--- src/rtl/song_recorder.sv ---
// rtl/song_recorder.sv - records a played melody into song RAM as {note, duration} entries
//
// Purpose: measures key holds and the gaps between keys in beats and writes one
// {note, duration} entry per note or rest, then an end-of-song marker {0,0}.
// Ports:
//   clk, reset (async, active-low)
//   record_button  one-cycle pulse, starts/stops recording
//   song           target slot, latched at record start
//   key_down       key held level
//   key_note       note of the held key
//   beat           one-cycle time base pulse
//   wr_en/wr_addr/wr_data  registered song RAM write port
//   recording      high while capturing (START, NOTE, REST)
//   song_full      recording stopped by running out of slot space
//   note_count     data entries written in the current/last recording
`timescale 1ns/1ps
module song_recorder #(
  parameter int NOTES_PER_SONG = 32,
  parameter int ADDR_BITS      = 5
) (
  input  logic                 clk,
  input  logic                 reset,
  input  logic                 record_button,
  input  logic [1:0]           song,
  input  logic                 key_down,
  input  logic [5:0]           key_note,
  input  logic                 beat,
  output logic                 wr_en,
  output logic [ADDR_BITS+1:0] wr_addr,
  output logic [11:0]          wr_data,
  output logic                 recording,
  output logic                 song_full,
  output logic [ADDR_BITS:0]   note_count
);

  typedef enum logic [2:0] {S_IDLE, S_START, S_NOTE, S_REST, S_END} state_t;

  // Last index a data entry may use; the slot's final entry is kept for the terminator.
  localparam logic [ADDR_BITS-1:0] LAST_DATA = ADDR_BITS'(NOTES_PER_SONG - 2);
  localparam logic [5:0]           DUR_MAX   = 6'd63;

  state_t                 state;
  state_t                 nxt_state;
  logic [1:0]             song_l;
  logic [ADDR_BITS-1:0]   index;
  logic [5:0]             cur_note;
  logic [5:0]             nxt_note;
  logic [5:0]             dur;
  logic [5:0]             nxt_dur;
  logic                   key_down_q;
  logic [5:0]             key_note_q;

  logic [5:0]             d_next;
  logic [5:0]             dur_min1;
  logic                   key_rise;
  logic                   key_fall;
  logic                   note_chg;
  logic                   data_wr;
  logic                   term_wr;
  logic [11:0]            data_val;

  // A beat in the same cycle as any event is counted before the entry is written.
  assign d_next   = dur + {5'd0, beat};
  assign dur_min1 = (d_next == 6'd0) ? 6'd1 : d_next;
  assign key_rise = key_down & ~key_down_q;
  assign key_fall = ~key_down & key_down_q;
  assign note_chg = key_down & key_down_q & (key_note != key_note_q);

  always_comb begin
    nxt_state = state;
    nxt_note  = cur_note;
    nxt_dur   = dur;
    data_wr   = 1'b0;
    term_wr   = 1'b0;
    data_val  = 12'd0;
    case (state)
      S_IDLE: begin
        nxt_dur = 6'd0;
        if (record_button) nxt_state = S_START;
      end
      S_START: begin
        if (record_button) begin
          term_wr   = 1'b1;
          nxt_state = S_IDLE;
        end else if (key_down) begin
          nxt_note  = key_note;
          nxt_dur   = 6'd0;
          nxt_state = S_NOTE;
        end
      end
      S_NOTE: begin
        nxt_dur = d_next;
        // Stop takes priority over key edges; the held note is flushed as-is.
        if (record_button) begin
          data_wr   = 1'b1;
          data_val  = {cur_note, dur_min1};
          nxt_state = S_END;
        end else if (key_fall) begin
          data_wr   = 1'b1;
          data_val  = {cur_note, dur_min1};
          nxt_dur   = 6'd0;
          nxt_state = S_REST;
        end else if (note_chg) begin
          data_wr  = 1'b1;
          data_val = {cur_note, dur_min1};
          nxt_note = key_note;
          nxt_dur  = 6'd0;
        end else if (d_next == DUR_MAX) begin
          data_wr  = 1'b1;
          data_val = {cur_note, DUR_MAX};
          nxt_dur  = 6'd0;
        end
      end
      S_REST: begin
        nxt_dur = d_next;
        if (record_button) begin
          if (d_next != 6'd0) begin
            data_wr   = 1'b1;
            data_val  = {6'd0, d_next};
            nxt_state = S_END;
          end else begin
            term_wr   = 1'b1;
            nxt_state = S_IDLE;
          end
        end else if (key_rise) begin
          // Zero-length gaps between keys are not recorded as rests.
          if (d_next != 6'd0) begin
            data_wr  = 1'b1;
            data_val = {6'd0, d_next};
          end
          nxt_note  = key_note;
          nxt_dur   = 6'd0;
          nxt_state = S_NOTE;
        end else if (d_next == DUR_MAX) begin
          data_wr  = 1'b1;
          data_val = {6'd0, DUR_MAX};
          nxt_dur  = 6'd0;
        end
      end
      S_END: begin
        term_wr   = 1'b1;
        nxt_state = S_IDLE;
      end
      default: nxt_state = S_IDLE;
    endcase
    // Slot space exhausted: finish with the terminator in the last entry.
    if (data_wr && (index == LAST_DATA)) nxt_state = S_END;
  end

  always_ff @(posedge clk or negedge reset) begin
    if (!reset) begin
      state      <= S_IDLE;
      song_l     <= 2'd0;
      index      <= '0;
      cur_note   <= 6'd0;
      dur        <= 6'd0;
      key_down_q <= 1'b0;
      key_note_q <= 6'd0;
      wr_en      <= 1'b0;
      wr_addr    <= '0;
      wr_data    <= 12'd0;
      recording  <= 1'b0;
      song_full  <= 1'b0;
      note_count <= '0;
    end else begin
      state      <= nxt_state;
      cur_note   <= nxt_note;
      dur        <= nxt_dur;
      key_down_q <= key_down;
      key_note_q <= key_note;
      wr_en      <= data_wr | term_wr;
      recording  <= (nxt_state == S_START) || (nxt_state == S_NOTE) || (nxt_state == S_REST);
      if (data_wr || term_wr) begin
        wr_addr <= {song_l, index};
        wr_data <= data_wr ? data_val : 12'd0;
      end
      if ((state == S_IDLE) && record_button) begin
        song_l     <= song;
        index      <= '0;
        note_count <= '0;
        song_full  <= 1'b0;
      end
      if (data_wr) begin
        index      <= index + ADDR_BITS'(1);
        note_count <= note_count + (ADDR_BITS+1)'(1);
        if (index == LAST_DATA) song_full <= 1'b1;
      end
    end
  end

endmodule

--- config.mk ---
export PLATFORM = ihp-sg13g2
export DESIGN_NAME = song_recorder
export DESIGN_NICKNAME = d
export VERILOG_FILES = /design/src/rtl/song_recorder.sv
export SDC_FILE = /design/constraint.sdc
export NUM_CORES = 1
export LEC_CHECK = 0
export BUFFER_PORTS_ARGS = -buffer_cell sg13g2_buf_1
export CORE_UTILIZATION = 50
export CTS_CLUSTER_DIAMETER = 40
export DETAILED_ROUTE_END_ITERATION = 12
export PLACE_DENSITY = 0.72
export SETUP_SLACK_MARGIN = 0.3
export SLEW_MARGIN = 40
export SYNTH_ARGS = -nofsm -noshare
export SYNTH_HDL_FRONTEND = slang
export SYNTH_SLANG_ARGS = --single-unit
--- constraint.sdc ---
create_clock -name clk -period 4.3 [get_ports clk]
set_input_delay 0.43 -clock clk [delete_from_list [all_inputs] [get_ports clk]]
set_output_delay 0.43 -clock clk [all_outputs]
set_load 0.03 [all_outputs]
==> metrics.yaml, run 1 <==
status: "finished with violations"
violations: "fanout limit"
setup_violations: 0
worstPathMaxFanout: 8
wl_per_cell_um: 23.8
die_h_um: 137
cp-startpoint: "key_note[4]"
cap_violations: 0
clkLatencyLatePin_ns: 0.33
avgViaCountPerCell: 6.29
final_nets: 372
final-hold-violation-count: 0
worstSetupPathType: "primary input to flop"
taps: 0
p_leak_uw: 0.290
ff2ff_path_depth: 8
finalCriticalPeriod_ns: 2.12
cts_max_level: 4
ant_nets: 0
r2r-start: "dur[0]$_DFFE_PN0P_"
ios: 41
worst_setup_path_end_kind: "flop"
num_vias: 2288
p_per_area_mw_per_mm2: 276
final_util_pct: 59.2
rsz0062_at_grt: "no"
synth_cell_types: 33
gp_congestion: 0.470
fill_cells: 515
cts_tree: "built"
seq_area_frac_synth_pct: 53.5
fin_setup_tns_ns: 0
dp.final_hpwl_um: 6530
grt-ovfl-total: 0
syn_area_mm2: 0.00522
grt_antenna_before_repair: 0
hp-class: "primary input to flop"
clock_skew_ns: 0.00807
r2r_end: "note_count[3]$_DFFE_PN0P_"
finalCritPeriodShare_pct: 49.4
synth_warnings: 1
clk_pin_slew_worst_paths_ns: 0.03
grtUsageTotal_pct: 6.69
ctsLongestPathBuffers: 2
drv_fanout: 1
layout-drive-gt1-share_pct: 6.32
die_w_um: 137
rows: 26
worst_pin_slew_ns: 0.378
fin_ws_ns: 2.18
ys_ff_latch: 57
max_clock_freq_mhz: 471
synth_area_per_cell_um2: 17.8
die-area_mm2: 0.0188
drv_slew: 0
cts_setup_buffers: 0
drt_iter0_drc: 107
diodes: 0
crit_required_ns: 4.50
peakVddDrop_uv: 2840
grt_first_pass_wirelength_um: 14300
rrSetupSlack_ns: 2.18
worstPathArrival_ns: 2.32
cts_resized: 0
start_util_pct: 52.2
drc_errors: 0
slew_headroom_pct: 84.9
hold_slack_ns: 0.216
clock_sinks: 57
coreArea_mm2: 0.0100
syn_nets: 307
dp_slack_ns: 1.85
grt_pass1_vias: 2276
drt_first_pass_iters: 4
drt_wl_total_um: 8660
worstHoldStart: "key_note[3]"
grt_max_degree: 17
portBuffers: 40
cts_root_buf: "buf_4"
cp-endpoint: "note_count[3]$_DFFE_PN0P_"
cts_hold_buf: 0
worst_setup_path_start_kind: "primary input"
cts_made_buffers: 17
synthToLayoutAreaGrowth_pct: 13.4
syn_inst: 294
cell families after synthesis:
group                     share of synthesized area (%)
and+or+nand+nor                                    20.1
AOI/OAI and AO/OA                                  12.7
DFF                                                53.5
buffers and inverters                              4.73
muxes                                              5.94
xor gates and xnor gates                           3.06
state kept, by name, indices dropped and copies added, names as in the netlist, 3 cells and up:
register,cells
wr_data,12
note_count,6
state,3
key_note_q,6
wr_addr,7
cur_note,6
index,5
dur,6
critical path, stage by stage:
cell and delay [ns]:
buf_1 0.07, xor2_1 0.12, nor4_2 0.23, nand4_1 0.39
a221oi_1 0.43, buf_1 0.25, buf_1 0.21, nand3_1 0.13
o21ai_1 0.06
per-layer routing:
metal / share of wire (%) / wire (um) / track usage [%]
Metal2: 55 / 4750 / 18.0
Metal4: 2.7 / 236 / 0.0979
Metal3: 42 / 3670 / 9.72
Metal5: 0.092 / 8 / 0
per-stage QoR:
| stage | power (uW) | instance area (um2) | std cells |
|---|---|---|---|
| after floorplan | 1130 | 5220 | 294 |
| after global placement | 1200 | 5490 | 340 |
| after detailed placement | 1210 | 5490 | 340 |
| after CTS | 1650 | 5920 | 364 |
| after global routing | 1710 | 5920 | 364 |
| final | 1640 | 5920 | 364 |
cells in the final DEF, fill, tap and decap left out, drive strengths merged, types with 9 or more instances in the layout:
| master | n |
|---|---|
| buf | 76 |
| inv | 22 |
| xor2 | 9 |
| nor2 | 16 |
| nor3 | 10 |
| a21o | 13 |
| dfrbpq | 57 |
| or2 | 10 |
| mux2 | 17 |
| o21ai | 23 |
| nand2 | 26 |
| a21oi | 21 |
| nand3 | 20 |
cells in the mapped netlist:
cell	count	area share (%)
dfrbpq_1	57	53
nand2_1	25	3.5
o21ai_1	23	4.0
a21oi_1	20	3.5
nand3_1	20	3.5
mux2_1	16	5.6
nor2_1	16	2.2
inv_1	14	1.5
a21o_1	13	3.2
or2_1	10	1.7
nor3_1	9	1.6
xor2_1	9	2.5
nand4_1	8	1.7
buf_1	7	0.97
a22oi_1	6	1.2
and2_1	5	0.87
nand2b_1	5	0.87
nor2b_1	5	0.87
and3_1	3	0.73
buf_8	3	1.4
nor4_1	3	0.63
a221oi_1	2	0.56
and4_1	2	0.56
buf_4	2	0.56
nand3b_1	2	0.49
xnor2_1	2	0.56
a21oi_2	1	0.28
buf_2	1	0.17
inv_4	1	0.21
mux2_2	1	0.38
nand2_2	1	0.21
nor3_2	1	0.31
nor4_2	1	0.42
cell type report:
| class | instances | area (um2) | share of cell area [%] |
|---|---|---|---|
| clock buffer | 17 | 392 | 6.62 |
| clock inverter | 7 | 38.1 | 0.644 |
| inverter | 15 | 87.1 | 1.47 |
| multi-input combinational | 209 | 2180 | 36.9 |
| sequential | 57 | 2790 | 47.2 |
| timing repair buffer | 59 | 428 | 7.23 |
how the worst min path moves through the flow:
| stage | endpoint | cells past startpoint |
|---|---|---|
| after global routing | key_note_q[0]$_DFF_PN0_ | 1 |
| after global placement | wr_data[8]$_DFFE_PN0P_ | 2 |
| after CTS | key_note_q[3]$_DFF_PN0_ | 1 |
| final | key_note_q[3]$_DFF_PN0_ | 1 |
| after detailed placement | wr_data[3]$_DFFE_PN0P_ | 2 |
| after floorplan | wr_data[10]$_DFFE_PN0P_ | 2 |
power by group:
| part | internal (uW) | switching (uW) |
|---|---|---|
| clock | 285 | 157 |
| sequential | 871 | 47.8 |
| combinational | 106 | 169 |
| total | 1260 | 374 |
(Power assumes the default switching activity.)
==> inputs of run 2 (changes only) <==
- PLACE_DENSITY: 0.72 -> 0.75
- clock period: 4.3 -> 1.9 ns (I/O delays scaled with it)
==> metrics.yaml, run 2 (synthesis results as in run 1) <==
status: "finished with violations"
violations: "fanout limit"
coreArea_mm2: 0.0100  # unchanged
crit_required_ns: 2.10  # -2.40 ns
wl_per_cell_um: 23.1  # -2.8%
portBuffers: 40  # unchanged
reg_top3: "wr_data: 12 flops, wr_addr: 7 flops"
die-area_mm2: 0.0188  # unchanged
avgViaCountPerCell: 6.09  # -3.1%
drt_first_pass_iters: 4  # unchanged
ctsLongestPathBuffers: 2  # unchanged
dp.final_hpwl_um: 6640  # +1.7%
setup_violations: 0  # unchanged
num_vias: 2357  # +3.0%
gp_congestion: 0.474  # +0.85%
largest_register_ffs: 12  # unchanged
metal2Wirelength_um: 4940  # +4.0%
slew_headroom_pct: 86.7  # +1.8 points
dpl_cell_area_mm2: 0.00552  # +0.56%
grt_max_degree: 17  # unchanged
ios: 41  # unchanged
diodes: 0  # unchanged
layout-drive-gt1-share_pct: 10.3  # +4.0 points
grtUsageTotal_pct: 6.73  # +0.037 points
final-hold-violation-count: 0  # unchanged
clkLatencyLatePin_ns: 0.33  # about the same
rsz0062_at_grt: "yes"
clock_skew_ns: 0.00266  # -0.00541 ns
cts_root_buf: "buf_4"
regMostFlops: "wr_data"
cts_made_buffers: 17  # unchanged
max_clock_freq_mhz: 645
grt_pass1_vias: 2330  # +2.4%
drt_iter0_drc: 96  # -10%
drv_fanout: 1  # unchanged
fill_cells: 506  # -1.7%
drc_errors: 0  # unchanged
cap_violations: 0  # unchanged
synthToLayoutAreaGrowth_pct: 19.0
hp-class: "primary input to flop"
clk_pin_slew_worst_paths_ns: 0.03  # about the same
worstPathArrival_ns: 1.75  # -0.57 ns
die_w_um: 137  # unchanged
worstPathMaxFanout: 4  # -4
fin_area_mm2: 0.00622  # +5.0%
cts_max_level: 4  # unchanged
taps: 0  # unchanged
layout_common_cells: "buf_1 (70), dfrbpq_1 (54), nand2_1 (24)"
start_util_pct: 52.2  # unchanged
worst_setup_path_start_kind: "flop"
worst_setup_path_end_kind: "flop"
drv_slew: 0  # unchanged
finalCriticalPeriod_ns: 1.55
dp_slack_ns: 0.134  # -1.72 ns
cts_tree: "built"
p_per_area_mw_per_mm2: 603  # +120%
worst_pin_slew_ns: 0.334  # -0.0441 ns
finalCritPeriodShare_pct: 81.6
grt_first_pass_wirelength_um: 14300  # about the same
grt_antenna_before_repair: 0  # unchanged
die_h_um: 137  # unchanged
grt-ovfl-total: 0  # unchanged
drt_wl_total_um: 8950  # +3.3%
peakVddDrop_uv: 7000  # +150%
dr_wl_metal4_um: 198  # -16%
rows: 26  # unchanged
p_leak_uw: 0.273  # -5.8%
ant_nets: 0  # unchanged
worstSetupPathType: "flop to flop"
fin_setup_tns_ns: 0  # unchanged
final_common_cell: "buf_1"
fin_ws_ns: 0.349  # -1.83 ns
final_nets: 395  # +6.2%
clock_sinks: 57  # unchanged
dr_wl_metal3_um: 3810  # +3.9%
==> run 2: final cells by class <==
type	instances	area [um2]	area share [%]
clock buffer	17	392	6.30
clock inverter	7	38.1	0.613
inverter	15	87.1	1.40
multi-input combinational	209	2220	35.6
sequential	57	2800	45.0
timing repair buffer	82	686	11.0
==> run 2: through the flow <==
| step | power [uW] | util [%] | cells | hold WS [ns] |
|---|---|---|---|---|
| 6_report | 3750 | 62.2 | 387 | 0.0286 |
| 5_1_grt | 3900 | 62.2 | 387 | 0.0102 |
| 4_1_cts | 3740 | 60.6 | 375 | 0.0116 |
| 3_5_place_dp | 2730 | 55.2 | 344 | 0.282 |
| 3_3_place_gp | 2720 | 55.2 | 344 | 0.280 |
| 2_1_floorplan | 2550 | - | 294 | 0.222 |
==> run 2: where the power goes <==
part	internal [uW]	switching, uW
clock network	644	352
registers	1970	104
logic	277	401
total	2890	857
==> run 2: path summary, 6_finish.rpt <==
check,from,to,slack (ns),cells after the start
setup / recovery,key_note_q[0]$_DFF_PN0_,dur[0]$_DFFE_PN0P_,0.35,10
hold / removal,key_down,key_down_q$_DFF_PN0_,0.03,1
setup reg to reg,key_note_q[0]$_DFF_PN0_,dur[0]$_DFFE_PN0P_,0.35,10
hold reg to reg,cur_note[1]$_DFFE_PN0P_,wr_data[7]$_DFFE_PN0P_,0.29,2
max in group asynchronous,reset,note_count[1]$_DFFE_PN0P_,1.22,3
min in group asynchronous,reset,dur[3]$_DFFE_PN0P_,0.20,1
==> run 2: repair_timing <==
action	in CTS	in global routing
hold endpoints to repair	6	0
gates resized for setup	4	12
hold buffers	6	0
pin swaps	1	10
setup buffers	1	12
setup endpoints to repair	14	37
==> run 2: layer usage <==
| metal | vias to the layer above | part of all wire [%] | global-route usage [%] |
|---|---|---|---|
| Metal1 | 1258 | - | - |
| Metal2 | 1066 | 55 | 17.0 |
| Metal3 | 33 | 43 | 10.6 |
| Metal4 | 0 | 2.2 | 0.171 |
| Metal5 | - | 0 | 0 |
==> run 2: critical path, cell delays in order, from the launching register on <==
cell	delay, ns
dfrbpq_2	0.18
xor2_1	0.11
nor4_2	0.21
buf_1	0.13
nand3_1	0.15
a221oi_1	0.26
buf_2	0.15
buf_1	0.08
buf_1	0.06
a22oi_1	0.05
o21ai_1	0.04
==> inputs of run 3 (changes only) <==
- ABC_AREA: unset -> 1
- PLACE_DENSITY: 0.75 -> 0.72
- clock period: 1.9 -> 1.5 ns (I/O delays scaled with it)
==> metrics.yaml, run 3 <==
worst_setup_path_start_kind: "flop"
cts_made_buffers: 17  # unchanged
cts_tree: "built"
final_common_cell: "buf_1"
worst_setup_path_end_kind: "flop"
die-area_mm2: 0.0189  # +0.18%
p_sw_uw: 1380  # +60%
layout-drive-gt1-share_pct: 21.0  # +11 points
fill_cells: 495  # -2.2%
r2r_end: "wr_addr[4]$_DFFE_PN0P_"
grt_max_degree: 17  # unchanged
min_to: "cur_note[4]$_DFFE_PN0P_"
slew_headroom_pct: 90.3  # +3.7 points
dr_wl_metal4_um: 501  # +150%
fin_ws_ns: -0.00775  # -0.357 ns
setup_violations: 1  # +1
dr_wl_metal3_um: 3920  # +2.9%
worstPathArrival_ns: 1.69  # -0.06 ns
dp_slack_ns: -0.0837  # -0.218 ns
gp_congestion: 0.482  # +1.6%
synth_warnings: 1  # unchanged
synth_area_per_cell_um2: 15.2  # -14%
rows: 26  # unchanged
worstSetupPathType: "flop to flop"
violations: "fanout limit, setup timing"
finalCritPeriodShare_pct: 101  # +19 points
syn_inst: 344  # +17%
synthToLayoutAreaGrowth_pct: 30.9
num_vias: 2614  # +11%
drc_errors: 0  # unchanged
clkLatencyLatePin_ns: 0.33  # about the same
start_util_pct: 52.3  # +0.13 points
grt_antenna_before_repair: 0  # unchanged
taps: 0  # unchanged
ant_nets: 0  # unchanged
final_nets: 486  # +23%
coreArea_mm2: 0.0100  # unchanged
syn_area_mm2: 0.00523  # +0.24%
drv_slew: 0  # unchanged
grt-ovfl-total: 0  # unchanged
drt_wl_total_um: 9770  # +9.2%
synth_top_area_share_pct: 53.3  # -0.13 points
syn_nets: 357  # +16%
p_comb_share_pct: 24.8  # +6.7 points
ios: 41  # unchanged
intPower_uw: 3980  # +38%
synth.area.top_cells: "dfrbpq_1 (53%), nand2_1 (12%), o21ai_1 (5.7%), inv_1 (4.6%), nand2_2 (3.5%)"
yosysMostFrequentCell: "nand2_1"
p_clk_share_pct: 24.9  # -1.6 points
finalCriticalPeriod_ns: 1.51  # -0.0433 ns
hp-class: "primary input to flop"
dpl_cell_area_mm2: 0.00576  # +4.2%
grt_pass1_vias: 2654  # +14%
worstHoldStart: "key_note[4]"
ys_ff_latch: 57  # unchanged
dp.final_hpwl_um: 6830  # +2.9%
avgViaCountPerCell: 5.39  # -12%
grt_first_pass_wirelength_um: 15800  # +11%
whs_path_depth: 3  # +2
reg_top3: "wr_data: 12 flops, wr_addr: 7 flops"
max_clock_freq_mhz: 663  # +2.9%
final-hold-violation-count: 0  # unchanged
drv_fanout: 1  # unchanged
clk_pin_slew_worst_paths_ns: 0.03  # about the same
die_h_um: 137  # about the same
yosysTopAreaCell: "dfrbpq_1"
clock_skew_ns: 0.00337  # +0.000714 ns
switching_share_pct: 25.7  # +2.8 points
peakVddDrop_uv: 9950  # +42%
cts_max_level: 4  # unchanged
status: "finished with violations"
r2r-start: "dur[0]$_DFFE_PN0P_"
ys_top_cells_by_count: "nand2_1 (87), dfrbpq_1 (57), inv_1 (44)"
ctsLongestPathBuffers: 2  # unchanged
drt_first_pass_iters: 4  # unchanged
wl_per_cell_um: 20.1  # -13%
regArea_mm2: 0.00280  # about the same
clock_sinks: 57  # unchanged
worst_pin_slew_ns: 0.242  # -0.0920 ns
fin_area_mm2: 0.00685  # +10%
crit_required_ns: 1.69  # -0.41 ns
synth_cell_types: 28  # -15%
metal2Wirelength_um: 5350  # +8.3%
rrSetupSlack_ns: -0.008  # -0.36 ns
p_per_area_mw_per_mm2: 781  # +29%
ys.flop_type: "dfrbpq_1"
pwr-share-seq_pct: 50.3  # -5.1 points
p_leak_uw: 0.241  # -12%
drt_iter0_drc: 283  # +190%
die_w_um: 137  # about the same
largest_register_ffs: 12  # unchanged
regMostFlops: "wr_data"
cap_violations: 0  # unchanged
seq_area_frac_synth_pct: 53.3  # -0.13 points
cts_root_buf: "buf_4"
portBuffers: 40  # unchanged
layout_common_cells: "buf_1 (93), nand2_1 (63), dfrbpq_1 (55)"
worstPathMaxFanout: 8  # +4
grtUsageTotal_pct: 7.37  # +0.64 points
multi_input_area_mm2: 0.00219  # -1.3%
diodes: 0  # unchanged
ff2ff_path_depth: 13  # +3
rsz0062_at_grt: "yes"
==> run 3: logic make-up (layout without fill, tap and decap cells) <==
logic type / after synthesis / count (layout) / synth area share (%)
flip-flops: 57 / 57 / 53.3
buffers and inverters: 51 / 192 / 7.35
XOR/XNOR: 6 / 6 / 1.66
AO/OA/AOI/OAI: 53 / 53 / 9.50
AND/OR/NAND/NOR: 177 / 177 / 28.1
==> run 3: metal layers <==
metal   vias to the layer above  part of all wire (%)  GRT usage [%]
Metal1                     1406                     -              -
Metal2                     1136                    55           20.0
Metal3                       72                    40           10.6
Metal4                        0                   5.1          0.147
Metal5                        -                     0              0
==> run 3: area by class of cell <==
| type | count | share of cell area [%] |
|---|---|---|
| Inverter | 45 | 3.84 |
| Multi-Input combinational cell | 236 | 31.9 |
| Clock buffer | 24 | 6.46 |
| Sequential cell | 57 | 40.8 |
| Timing Repair Buffer | 116 | 16.4 |
| Clock inverter | 7 | 0.556 |
==> run 3: worst max path at each step <==
stage	from	to	slack, ns
final	dur[0]$_DFFE_PN0P_	wr_addr[4]$_DFFE_PN0P_	-0.008
after global routing	dur[0]$_DFFE_PN0P_	wr_addr[4]$_DFFE_PN0P_	-0.14
after global placement	beat	note_count[3]$_DFFE_PN0P_	-0.02
after floorplan	dur[0]$_DFFE_PN0P_	wr_data[11]$_DFFE_PN0P_	0.11
after CTS	dur[0]$_DFFE_PN0P_	wr_data[9]$_DFFE_PN0P_	0.06
after detailed placement	beat	index[4]$_DFFE_PN0P_	-0.08
==> run 3: through the flow <==
step | instances | util (%) | hold WS (ns) | power, uW | TNS [ns]
floorplan | 344 | - | 0.182 | 3520 | 0
global placement | 419 | 57.5 | 0.245 | 3710 | -0.117
detailed placement | 419 | 57.5 | 0.245 | 3740 | -0.518
CTS | 478 | 67.4 | 0.0197 | 5320 | 0
global route | 485 | 68.5 | 0.0267 | 5600 | -3.33
finish | 485 | 68.5 | 0.0360 | 5350 | -0.00775
==> run 3: repair_timing <==
action                     in CTS  in global routing
setup buffers                  19                  7
hold buffers                    9                  0
resized for setup              38                 10
hold endpoints to repair        9                  0
setup endpoints to repair      47                 48
pin swaps                       9                 10
==> run 3: power by group through the flow <==
| stage | clock network, uW | logic (uW) | registers (uW) |
|---|---|---|---|
| detailed placement | 0 | 1040 | 2700 |
| global placement | 0 | 1010 | 2700 |
| finish | 1330 | 1330 | 2690 |
| global route | 1430 | 1450 | 2720 |
| floorplan | 0 | 647 | 2870 |
| CTS | 1360 | 1270 | 2690 |
==> run 3: worst max-delay path: stages, from the launching register on <==
cell and delay [ns]:
dfrbpq_2 0.20, nand2_2 0.07, nor3_2 0.10, nand3_1 0.12, buf_2 0.12, xnor2_1 0.10, nand3_1 0.11, nand3_1 0.07
nand2_2 0.10, nor2b_2 0.08, buf_8 0.11, buf_16 0.08, nand2_2 0.05, o21ai_1 0.05
